==> config.mk <==
export PLATFORM = ihp-sg13g2
export DESIGN_NAME = sync_fifo_param_flat
export DESIGN_NICKNAME = d
export VERILOG_FILES = /design/src/rtl/sync_fifo_param_if.sv /design/src/rtl/sync_fifo_param.sv /design/src/flat_wrapper.sv
export SDC_FILE = /design/constraint.sdc
export NUM_CORES = 1
export LEC_CHECK = 0
export BUFFER_PORTS_ARGS = -buffer_cell sg13g2_buf_2
export CORE_ASPECT_RATIO = 1.2
export CORE_UTILIZATION = 65
export DETAILED_ROUTE_END_ITERATION = 10
export PLACE_DENSITY = 0.88
export SETUP_SLACK_MARGIN = 0.3
export SLEW_MARGIN = 20
export SYNTH_ARGS = -nofsm -noshare
export SYNTH_HDL_FRONTEND = slang
export SYNTH_SLANG_ARGS = --single-unit
==> constraint.sdc <==
create_clock -name CLK -period 3.6 [get_ports CLK]
set_input_delay 0.54 -clock CLK [delete_from_list [all_inputs] [get_ports CLK]]
set_output_delay 0.54 -clock CLK [all_outputs]
set_load 0.05 [all_outputs]
==> src/rtl/sync_fifo_param_if.sv <==
// Handshake/data bundle between a producer/consumer stage and sync_fifo_param.
interface sync_fifo_param_if #(
  parameter int unsigned DATA_W = 32,
  parameter int unsigned DEPTH  = 8
);
  localparam int unsigned ADDR_W = $clog2(DEPTH);

  logic              EN;
  logic              WR;
  logic              RD;
  logic [DATA_W-1:0] dataIN;
  logic [DATA_W-1:0] dataOut;
  logic              VALID;
  logic              EMPTY;
  logic              FULL;
  logic              ALMOST_EMPTY;
  logic              ALMOST_FULL;
  logic [ADDR_W:0]   COUNT;
  logic              OVERFLOW;
  logic              UNDERFLOW;

  modport master (
    output EN, WR, RD, dataIN,
    input  dataOut, VALID, EMPTY, FULL, ALMOST_EMPTY, ALMOST_FULL,
           COUNT, OVERFLOW, UNDERFLOW
  );

  modport slave (
    input  EN, WR, RD, dataIN,
    output dataOut, VALID, EMPTY, FULL, ALMOST_EMPTY, ALMOST_FULL,
           COUNT, OVERFLOW, UNDERFLOW
  );
endinterface

==> src/rtl/sync_fifo_param.sv <==
// Parametrised single-clock FIFO with occupancy count, threshold flags and sticky errors.
// Define FIFO_FWFT_EN for first-word-fall-through output; default is registered read.
module sync_fifo_param #(
  parameter int unsigned DATA_W    = 32,
  parameter int unsigned DEPTH     = 8,
  parameter int unsigned AF_THRESH = DEPTH - 2,
  parameter int unsigned AE_THRESH = 1
) (
  input logic               CLK,
  input logic               rst,
  sync_fifo_param_if.slave  bus
);
  localparam int unsigned     ADDR_W = $clog2(DEPTH);
  localparam logic [ADDR_W:0] DEPTH_C = (ADDR_W + 1)'(DEPTH);
  localparam logic [ADDR_W:0] AF_C    = (ADDR_W + 1)'(AF_THRESH);
  localparam logic [ADDR_W:0] AE_C    = (ADDR_W + 1)'(AE_THRESH);

  logic [DATA_W-1:0] mem [DEPTH];
  logic [ADDR_W-1:0] wr_ptr;
  logic [ADDR_W-1:0] rd_ptr;
  logic [ADDR_W:0]   count;
  logic              empty;
  logic              full;
  logic              wr_acc;
  logic              rd_acc;
  logic              ovf;
  logic              udf;

  always_comb begin
    empty  = (count == '0);
    full   = (count == DEPTH_C);
    rd_acc = bus.EN & bus.RD & ~empty;
    // A pop on a full FIFO frees the slot the write lands in.
    wr_acc = bus.EN & bus.WR & (~full | rd_acc);
  end

  always_ff @(posedge CLK) begin
    if (wr_acc) begin
      mem[wr_ptr] <= bus.dataIN;
    end
  end

  always_ff @(posedge CLK) begin
    if (rst) begin
      wr_ptr <= '0;
      rd_ptr <= '0;
      count  <= '0;
      ovf    <= 1'b0;
      udf    <= 1'b0;
    end else begin
      if (wr_acc) begin
        wr_ptr <= wr_ptr + 1'b1;
      end
      if (rd_acc) begin
        rd_ptr <= rd_ptr + 1'b1;
      end
      case ({wr_acc, rd_acc})
        2'b10:   count <= count + 1'b1;
        2'b01:   count <= count - 1'b1;
        default: count <= count;
      endcase
      if (bus.EN & bus.WR & full & ~rd_acc) begin
        ovf <= 1'b1;
      end
      if (bus.EN & bus.RD & empty) begin
        udf <= 1'b1;
      end
    end
  end

`ifdef FIFO_FWFT_EN
  assign bus.dataOut = empty ? '0 : mem[rd_ptr];
  assign bus.VALID   = ~empty;
`else
  logic [DATA_W-1:0] dout_q;
  logic              valid_q;

  always_ff @(posedge CLK) begin
    if (rst) begin
      dout_q  <= '0;
      valid_q <= 1'b0;
    end else begin
      valid_q <= rd_acc;
      if (rd_acc) begin
        dout_q <= mem[rd_ptr];
      end
    end
  end

  assign bus.dataOut = dout_q;
  assign bus.VALID   = valid_q;
`endif

  assign bus.COUNT        = count;
  assign bus.EMPTY        = empty;
  assign bus.FULL         = full;
  assign bus.ALMOST_EMPTY = (count <= AE_C);
  assign bus.ALMOST_FULL  = (count >= AF_C);
  assign bus.OVERFLOW     = ovf;
  assign bus.UNDERFLOW    = udf;
endmodule

==> src/flat_wrapper.sv <==
// flat-port wrapper written by rule: the top's interface ports become plain ports
module sync_fifo_param_flat 
#(
  parameter int unsigned DATA_W    = 32,
  parameter int unsigned DEPTH     = 8,
  parameter int unsigned AF_THRESH = DEPTH - 2,
  parameter int unsigned AE_THRESH = 1
)
  (CLK, rst, bus_EN, bus_WR, bus_RD, bus_dataIN, bus_dataOut, bus_VALID, bus_EMPTY, bus_FULL, bus_ALMOST_EMPTY, bus_ALMOST_FULL, bus_COUNT, bus_OVERFLOW, bus_UNDERFLOW);
  sync_fifo_param_if #(.DATA_W(DATA_W), .DEPTH(DEPTH)) bus_i ();
  input logic CLK;
  input logic rst;
  input wire logic [$bits(bus_i.EN)-1:0] bus_EN;
  input wire logic [$bits(bus_i.WR)-1:0] bus_WR;
  input wire logic [$bits(bus_i.RD)-1:0] bus_RD;
  input wire logic [$bits(bus_i.dataIN)-1:0] bus_dataIN;
  output wire logic [$bits(bus_i.dataOut)-1:0] bus_dataOut;
  output wire logic [$bits(bus_i.VALID)-1:0] bus_VALID;
  output wire logic [$bits(bus_i.EMPTY)-1:0] bus_EMPTY;
  output wire logic [$bits(bus_i.FULL)-1:0] bus_FULL;
  output wire logic [$bits(bus_i.ALMOST_EMPTY)-1:0] bus_ALMOST_EMPTY;
  output wire logic [$bits(bus_i.ALMOST_FULL)-1:0] bus_ALMOST_FULL;
  output wire logic [$bits(bus_i.COUNT)-1:0] bus_COUNT;
  output wire logic [$bits(bus_i.OVERFLOW)-1:0] bus_OVERFLOW;
  output wire logic [$bits(bus_i.UNDERFLOW)-1:0] bus_UNDERFLOW;
  assign bus_i.EN = bus_EN;
  assign bus_i.WR = bus_WR;
  assign bus_i.RD = bus_RD;
  assign bus_i.dataIN = bus_dataIN;
  assign bus_dataOut = bus_i.dataOut;
  assign bus_VALID = bus_i.VALID;
  assign bus_EMPTY = bus_i.EMPTY;
  assign bus_FULL = bus_i.FULL;
  assign bus_ALMOST_EMPTY = bus_i.ALMOST_EMPTY;
  assign bus_ALMOST_FULL = bus_i.ALMOST_FULL;
  assign bus_COUNT = bus_i.COUNT;
  assign bus_OVERFLOW = bus_i.OVERFLOW;
  assign bus_UNDERFLOW = bus_i.UNDERFLOW;
  sync_fifo_param #(.DATA_W(DATA_W), .DEPTH(DEPTH), .AF_THRESH(AF_THRESH), .AE_THRESH(AE_THRESH)) u_core (.CLK(CLK), .rst(rst), .bus(bus_i));
endmodule
==> results.sh, run 1 <==
export IMPL_outcome="completed"
export IMPL_peakVddDrop_mv=2.93
export IMPL_final_area_sq_um=29300
export IMPL_insertedDiodeCount=0
export IMPL_p_leak_nw=760
export IMPL_yosysSeqAreaShare=0.585
export IMPL_drv_slew=0
export IMPL_drive_above_1_share=0.105
export IMPL_cts_tree="built"
export IMPL_yosysWarnings=1
export IMPL_cts_reportedPaths_clkPinSlew_ps=30
export IMPL_drtIter0Drc=380
export IMPL_clkPwrFrac=0.330
export IMPL_total_power_mw=8.38
export IMPL_antenna_found_initial=0
export IMPL_grt_use_metal2=0.262
export IMPL_whs_ps=284
export IMPL_setup_tns_ps=0
export IMPL_finalHoldViolations=0
export IMPL_ys_top_cells_by_count="dfrbpq_1 (301), mux2_1 (257), a21oi_1 (72), mux4_1 (64), buf_1 (56)"
export IMPL_h_tree_depth=3
export IMPL_netlist_area_sq_um=25200
export IMPL_worstSetupPathType="reg2reg"
export IMPL_grt_max_degree=9
export IMPL_final_util=0.774
export IMPL_cap_violations=0
export IMPL_initial_core_util=0.665
export IMPL_die_x_um=215
export IMPL_n_tap_cell=0
export IMPL_rows=56
export IMPL_ys_seq_elements=301
export IMPL_p_sw_frac=0.159
export IMPL_die_area_sq_um=53800
export IMPL_cp_required_ps=3790
export IMPL_syn_mean_instance_area_sq_um=26.8
export IMPL_globalplace_congestion=0.477
export IMPL_core_sq_um=37900
export IMPL_crit_path_end_kind="register"
export IMPL_ant_nets=0
export IMPL_use_metal4=0.00261
export IMPL_crit_path_start_kind="register"
export IMPL_wl_per_cell_um=30.2
export IMPL_synthTopCellsByArea="dfrbpq_1 (59%), mux2_1 (19%), mux4_1 (9.7%)"
export IMPL_dp_hpwl_um=29600
export IMPL_finalCritPeriodShare=0.571
export IMPL_nets=1376
export IMPL_cp_data_arrival_time_ps=2240
export IMPL_drc=0
export IMPL_hold_buffers=0
export IMPL_finClkSkew_ps=8.14
export IMPL_die_y_um=251
export IMPL_setup_violations=0
export IMPL_worst_pin_slew_ps=576
export IMPL_drv_fanout=0
export IMPL_fin_crit_ps=2060
export IMPL_ys_types=32
export IMPL_postCtsSetupRepairBufs=0
export IMPL_io_buffers=79
export IMPL_synth_ff_type="dfrbpq_1"
export IMPL_first_pass_iters=4
export IMPL_top_usage_layer="Metal2"
export IMPL_fmax_ghz=0.486
export IMPL_grt_pass1_vias=8584
export IMPL_clock_latency_ps=310
export IMPL_yosys_area_top_type="dfrbpq_1"
export IMPL_vias=7999
export IMPL_combPwrFrac=0.074
export IMPL_grt_overflow_total=0
export IMPL_clock_sinks=301
export IMPL_syn_inst=940
export IMPL_seqPwrFrac=0.596
export IMPL_syn2layout_area_growth_pct=16.5
export IMPL_yosysMostFrequentCell="dfrbpq_1"
export IMPL_synth_top_area_share=0.585
export IMPL_grtUsagemetal3=0.147
export IMPL_via_per_inst=5.97
export IMPL_postPlaceCellArea_sq_um=27300
export IMPL_postCtsResizedCells=0
export IMPL_cts_buffers=47
export IMPL_routed_wl_um=40400
export IMPL_track_usage=0.100
export IMPL_io_pins=80
export IMPL_p_int_mw=7.04
export IMPL_clockBufferDepth=3
export IMPL_grt_pass1_wl_um=62700
export IMPL_worst_path_max_fanout=8
export IMPL_rsz0062_at_grt="no"
export IMPL_worstHoldPathType="reg2reg"
export IMPL_max_slew_margin=0.770
export IMPL_p_switching_mw=1.33
export IMPL_powerDensity_nw_per_um2=285
export IMPL_cts_root_buffer="buf_8"
sequential cells by signal, indices dropped and copies added, names as in the netlist:
signal	count
u_core.bus.COUNT	4
u_core.bus.UNDERFLOW	1
u_core.bus.dataOut	32
u_core.mem	256
u_core.wr_ptr	3
u_core.rd_ptr	3
u_core.bus.OVERFLOW	1
u_core.bus.VALID	1
final cells by class:
class	instances	area, sq um
clock buffer	50	2050
fill	1349	8560
inverter	6	34.5
multi-input combinational	522	9000
sequential	301	14700
tie	301	2180
timing repair buffer	160	1320
final timing paths:
path / start / endpoint / slack [ps] / cells past startpoint
worst min register to register: u_core.bus.UNDERFLOW / u_core.bus.UNDERFLOW / 280 / 2
worst max register to register: u_core.bus.COUNT[0] / u_core.mem[0][17] / 1540 / 6
worst min-delay path: u_core.bus.UNDERFLOW / u_core.bus.UNDERFLOW / 280 / 2
worst max-delay path: u_core.bus.COUNT[0] / u_core.mem[0][17] / 1540 / 6
metrics by stage:
| step | setup WS, ps | std cells |
|---|---|---|
| 2_1_floorplan | 2090 | 1240 |
| 3_3_place_gp | 1400 | 1290 |
| 3_5_place_dp | 1330 | 1290 |
| 4_1_cts | 1580 | 1340 |
| 5_1_grt | 1360 | 1340 |
| 6_report | 1540 | 1340 |
cell families after synthesis:
group	count (synthesis)	synth area share
and+or+nand+nor	88	0.0339
muxes	321	0.282
buffers and inverters	116	0.0570
other	1	0.000288
AOI/OAI and AO/OA	109	0.0393
DFF	301	0.585
xor gates and xnor gates	4	0.00230
power by group through the flow:
| stage | sequential [mW] | combinational (mW) | clock, mW |
|---|---|---|---|
| CTS | 5.00 | 0.610 | 2.77 |
| floorplan | 5.03 | 0.465 | 0 |
| finish | 5.00 | 0.617 | 2.76 |
| global route | 5.02 | 0.666 | 2.88 |
| global placement | 5.02 | 0.589 | 0 |
| detailed placement | 5.03 | 0.602 | 0 |
cell usage in the layout (no fill, tap or decap), types with 3 or more instances in the layout:
master | netlist | final
and3_1 | 3 | 3
inv_1 | 5 | 5
tiehi | 1 | 301
nor3_1 | 4 | 4
nand4_1 | 7 | 7
nand3_1 | 7 | 7
mux4_1 | 64 | 64
buf_16 | 0 | 40
mux2_1 | 257 | 257
and2_1 | 4 | 4
buf_8 | 28 | 10
o21ai_1 | 36 | 36
xnor2_1 | 3 | 3
buf_2 | 8 | 84
dfrbpq_1 | 301 | 301
buf_1 | 56 | 75
nor2b_1 | 34 | 34
nand2_1 | 3 | 3
nor2_1 | 9 | 9
nand3b_1 | 3 | 3
a21oi_1 | 72 | 72
critical path: stages (launching register included):
cell,delay [ps]
dfrbpq_1,230
nor3_2,230
nand3_1,330
nand4_1,310
buf_1,270
buf_1,330
mux2_1,230
layer usage:
layer	vias to the layer above	part of all wire	wire (um)
Metal5	-	0.00059	24
Metal4	4	0.020	808
Metal3	119	0.41	16700
Metal2	3671	0.57	22900
Metal1	4205	-	-
(Power assumes the default switching activity.)
==> run 2: changes to the inputs <==
--- a/config.mk
+++ b/config.mk
@@ -7,9 +7,9 @@
 export LEC_CHECK = 0
 export BUFFER_PORTS_ARGS = -buffer_cell sg13g2_buf_2
 export CORE_ASPECT_RATIO = 1.2
-export CORE_UTILIZATION = 65
+export CORE_UTILIZATION = 54
 export DETAILED_ROUTE_END_ITERATION = 10
-export PLACE_DENSITY = 0.88
+export PLACE_DENSITY = 0.78
 export SETUP_SLACK_MARGIN = 0.3
 export SLEW_MARGIN = 20
 export SYNTH_ARGS = -nofsm -noshare
==> constraint.sdc (replaced) <==
create_clock -name CLK -period 1.85 [get_ports CLK]
set_input_delay 0.2775 -clock CLK [delete_from_list [all_inputs] [get_ports CLK]]
set_output_delay 0.2775 -clock CLK [all_outputs]
set_load 0.05 [all_outputs]
==> run 2 against run 1 <==
- routed wire length fell by 2.5%
- sequential power rose by 94%
- worst setup slack got worse by 1200 ps
- critical endpoint is now u_core.mem[7][11]
- largest power group unchanged
==> results.sh, run 2 (same netlist as run 1, synthesis figures left out) <==
export IMPL_metal3_wirelength_um=16300
export IMPL_finClkSkew_ps=10.1
export IMPL_initial_core_util=0.546
export IMPL_outcome="completed"
export IMPL_routed_wl_um=39400
export IMPL_io_buffers=79
export IMPL_grt_pass1_vias=8597
export IMPL_cts_reportedPaths_clkPinSlew_ps=30
export IMPL_worst_path_max_fanout=8
export IMPL_setup_tns_ps=0
export IMPL_dp_hpwl_um=29300
export IMPL_fmax_ghz=0.681
export IMPL_dpl_cell_count=1318
export IMPL_via_per_inst=5.67
export IMPL_crit_path_start_kind="register"
export IMPL_wl_metal4_um=399
export IMPL_clockBufferDepth=3
export IMPL_peakVddDrop_mv=12.0
export IMPL_nets=1412
export IMPL_max_stage_delay_ps=230
export IMPL_globalplace_congestion=0.479
export IMPL_vias=7798
export IMPL_finalCritPeriodShare=0.794
export IMPL_fillCellCount=2031
export IMPL_clock_sinks=301
export IMPL_worstHoldPathType="in2reg"
export IMPL_h_tree_depth=3
export IMPL_finalHoldViolations=0
export IMPL_track_usage=0.0829
export IMPL_drive_above_1_share=0.137
export IMPL_drv_slew=0
export IMPL_cp_required_ps=2030
export IMPL_cts_root_buffer="buf_8"
export IMPL_crit_path_end_kind="register"
export IMPL_core_sq_um=46100
export IMPL_worstSetupPathType="reg2reg"
export IMPL_powerDensity_nw_per_um2=545
export IMPL_max_slew_margin=0.876
export IMPL_grt_pass1_wl_um=61100
export IMPL_io_pins=80
export IMPL_reg2reg_slack_ps=380
export IMPL_wl_metal2_um=22700
export IMPL_rsz0062_at_grt="no"
export IMPL_setup_violations=0
export IMPL_syn2layout_area_growth_pct=18.5
export IMPL_total_power_mw=16.3
export IMPL_fin_crit_ps=1470
export IMPL_ant_nets=0
export IMPL_p_leak_nw=1240
export IMPL_worst_pin_slew_ps=312
export IMPL_cts_buffers=47
export IMPL_die_area_sq_um=63100
export IMPL_n_tap_cell=0
export IMPL_first_pass_iters=4
export IMPL_grt_overflow_total=0
export IMPL_crit_slowest_cell="dfrbpq_1"
export IMPL_insertedDiodeCount=0
export IMPL_largest_reg_flops=256
export IMPL_antenna_found_initial=0
export IMPL_crit_buf_inv=3
export IMPL_die_y_um=272
export IMPL_cap_violations=0
export IMPL_grt_max_degree=9
export IMPL_crit_path_start="u_core.bus.COUNT[0]"
export IMPL_cp_data_arrival_time_ps=1650
export IMPL_final_cell_mix="dfrbpq_1 (301), tiehi (301), mux2_1 (257)"
export IMPL_cpLargestDelayFamily="simple AND/OR/NAND/NOR gates"
export IMPL_die_x_um=232
export IMPL_drv_fanout=0
export IMPL_timing_rr_start="u_core.bus.COUNT[0]"
export IMPL_top_register="u_core.mem"
export IMPL_rows=62
export IMPL_hold_buffers=0
export IMPL_stdcell_count=1376
export IMPL_drc=0
export IMPL_wl_per_cell_um=28.6
export IMPL_clock_latency_ps=310
export IMPL_drtIter0Drc=344
export IMPL_cts_tree="built"
export IMPL_hold_start="rst"
export IMPL_crit_chain="nor3_2 > buf_1 > and3_1 > nor3_2 > buf_2 > buf_2 > mux2_1"
run 2: changes by cell type in the layout (fill, tap and decap cells not counted):
cell	previous run	this run
buf_4	1	10
buf_2	84	115
buf_8	10	18
buf_1	75	63
run 2: report_power, final:
part / internal (mW) / switching [mW] / total (mW)
Clock: 3.53 / 1.84 / 5.37
Combinational: 0.673 / 0.523 / 1.20
Sequential: 9.52 / 0.190 / 9.71
Total: 13.7 / 2.56 / 16.3
run 2: per-stage QoR:
stage / setup WS, ps / cell area, sq um / util / hold slack (ps)
3_5_place_dp: 248 / 27700 / 0.600 / 285
3_3_place_gp: 274 / 27700 / 0.600 / 271
5_1_grt: 300 / 29900 / 0.647 / 143
4_1_cts: 228 / 29700 / 0.645 / 141
6_report: 381 / 29900 / 0.647 / 159
2_1_floorplan: 484 / 27400 / - / 299
run 2: routing by layer:
layer / global-route usage / up-vias / part of all wire
Metal3: 0.124 / 78 / 0.41
Metal5: 0 / - / 0
Metal4: 0 / 0 / 0.010
Metal2: 0.219 / 3444 / 0.58
Metal1: - / 4276 / -
run 2: repair_timing:
action / in CTS / in global routing
hold endpoints to repair: 0 / 0
resized for setup: 7 / 12
pin swaps: 0 / 3
setup endpoints to repair: 52 / 194
setup buffers: 0 / 8
run 2: worst paths after layout:
| path | to | cells past startpoint |
|---|---|---|
| worst max-delay path | u_core.mem[7][11] | 7 |
| worst max register to register | u_core.mem[7][11] | 7 |
| worst min-delay path | u_core.bus.UNDERFLOW | 2 |
| worst min register to register | u_core.bus.UNDERFLOW | 2 |
run 2: worst register-to-register path, delay by kind of cell, from the launching register on:
kind | cells | stage delay, ps
buffers and inverters | 3 | 460
DFF | 1 | 230
muxes | 1 | 170
and+or+nand+nor | 3 | 490
run 2: final cells by class:
cell class                 instances  area [sq um]  share of cell area
clock buffer                      50          2050              0.0687
inverter                           6          34.5             0.00115
multi-input combinational        522          9000               0.302
sequential                       301         14700               0.494
tie                              301          2180              0.0732
timing repair buffer             196          1830              0.0614
==> run 3: changes to the inputs <==
==> constraint.sdc (replaced) <==
create_clock -name CLK -period 1.2 [get_ports CLK]
set_input_delay 0.18 -clock CLK [delete_from_list [all_inputs] [get_ports CLK]]
set_output_delay 0.18 -clock CLK [all_outputs]
set_load 0.05 [all_outputs]
==> run 3 against run 2 <==
- the flow now finishes with violations (setup timing)
- first-iteration DRC count up 27%
- combinational power up 83%
- power up 57%
- sequential power up 54%
- critical endpoint is now u_core.mem[1][4]
- highest routed layer unchanged
==> results.sh, run 3 (same netlist as run 1, synthesis figures left out) <==
export IMPL_io_buffers=79
export IMPL_cp_data_arrival_time_ps=1390
export IMPL_die_y_um=272
export IMPL_via_per_inst=5.93
export IMPL_p_leak_nw=1150
export IMPL_outcome="finished with violations"
export IMPL_routed_wl_um=45200
export IMPL_vias=8496
export IMPL_io_pins=80
export IMPL_final_cell_mix="tiehi (301), dfrbpq_1 (295), mux2_1 (257)"
export IMPL_setup_violations=8
export IMPL_wl_metal2_um=25800
export IMPL_wl_metal4_um=901
export IMPL_crit_path_start_kind="register"
export IMPL_cts_root_buffer="buf_8"
export IMPL_fin_crit_ps=1210
export IMPL_grt_pass1_wl_um=67200
export IMPL_rsz0062_at_grt="yes"
export IMPL_syn2layout_area_growth_pct=30.2
export IMPL_topRoutingLayerUsed="Metal4"
export IMPL_metal3_wirelength_um=18500
export IMPL_grt_pass1_vias=9077
export IMPL_first_pass_iters=4
export IMPL_drive_above_1_share=0.217
export IMPL_top_register="u_core.mem"
export IMPL_grt_overflow_total=0
export IMPL_clock_latency_ps=310
export IMPL_fillCellCount=1740
export IMPL_cap_violations=0
export IMPL_grt_max_degree=9
export IMPL_setup_ws_ps=-10.4
export IMPL_h_tree_depth=3
export IMPL_clock_sinks=301
export IMPL_finClkSkew_ps=11.0
export IMPL_finalCritPeriodShare=1.01
export IMPL_finalHoldViolations=0
export IMPL_track_usage=0.0915
export IMPL_dpl_cell_count=1343
export IMPL_cts_tree="built"
export IMPL_hold_buffers=0
export IMPL_worst_pin_slew_ps=241
export IMPL_antenna_found_initial=0
export IMPL_stdcell_count=1432
export IMPL_n_tap_cell=0
export IMPL_drc=0
export IMPL_die_x_um=232
export IMPL_rows=62
export IMPL_initial_core_util=0.546
export IMPL_peakVddDrop_mv=12.3
export IMPL_fmax_ghz=0.826
export IMPL_crit_path_end_kind="register"
export IMPL_max_slew_margin=0.904
export IMPL_die_area_sq_um=63100
export IMPL_whs_ps=33.2
export IMPL_globalplace_congestion=0.491
export IMPL_wl_per_cell_um=31.6
export IMPL_insertedDiodeCount=0
export IMPL_drv_fanout=0
export IMPL_final_util=0.711
export IMPL_drv_slew=0
export IMPL_cp_required_ps=1380
export IMPL_largest_reg_flops=256
export IMPL_pre_cts_slack_ps=-32.0
export IMPL_clockBufferDepth=3
export IMPL_cts_buffers=47
export IMPL_worst_path_max_fanout=7
export IMPL_nets=1468
export IMPL_cts_reportedPaths_clkPinSlew_ps=30
export IMPL_final_common_cell="tiehi"
export IMPL_worstHoldPathType="in2reg"
export IMPL_powerDensity_nw_per_um2=778
export IMPL_drtIter0Drc=437
export IMPL_violations="setup timing"
export IMPL_dp_hpwl_um=31200
export IMPL_ant_nets=0
export IMPL_worstSetupPathType="reg2reg"
export IMPL_core_sq_um=46100
[run 3: cell count changes in the layout (fill, tap and decap cells not counted), sizes merged]
cell and delta:
buf +56
[run 3: path summary, 6_finish.rpt]
kind	from	to	slack, ps	cells after the start
setup / recovery	u_core.wr_ptr[1]	u_core.mem[1][4]	-10	5
hold / removal	rst	u_core.bus.UNDERFLOW	30	2
setup reg to reg	u_core.wr_ptr[1]	u_core.mem[1][4]	-10	5
hold reg to reg	u_core.bus.UNDERFLOW	u_core.bus.UNDERFLOW	290	2
[run 3: area by class of cell]
type                    instances  area [sq um]  area share
tie cells                     301          2180      0.0666
multi-input cells             522          9190       0.280
flip-flops and latches        301         14800       0.450
repair buffers                252          4580       0.140
clock buffers                  50          2050      0.0625
inverters                       6          38.1     0.00116
[run 3: timing repair]
action                     in CTS  in global routing
setup buffers                  18                 21
resized for setup             125                 85
gates cloned                    0                  0
setup endpoints to repair     306                309
pin swaps                       9                 18
[run 3: metal layers]
metal | vias to the layer above | track usage
Metal1 | 4404 | -
Metal2 | 3938 | 0.240
Metal3 | 154 | 0.137
Metal4 | 0 | 0.000769
Metal5 | - | 0
[run 3: critical path: stages, from the launching register on]
cell	delay, ps
dfrbpq_1	240
nor2_1	170
nand4_1	260
buf_8	170
buf_8	90
mux2_1	160
[run 3: stage by stage]
step | power (mW) | area [sq um] | TNS, ps
2_1_floorplan | 16.5 | 27800 | -1410
3_3_place_gp | 16.9 | 28500 | -160
3_5_place_dp | 17.0 | 28500 | -1160
4_1_cts | 25.4 | 31900 | -277
5_1_grt | 26.1 | 32800 | -10460
6_report | 25.5 | 32800 | -46.0
[run 3: power by group]
group	switching (mW)	internal, mW
Sequential	0.307	14.7
Combinational	0.953	1.25
Clock	2.91	5.44
Total	4.17	21.4
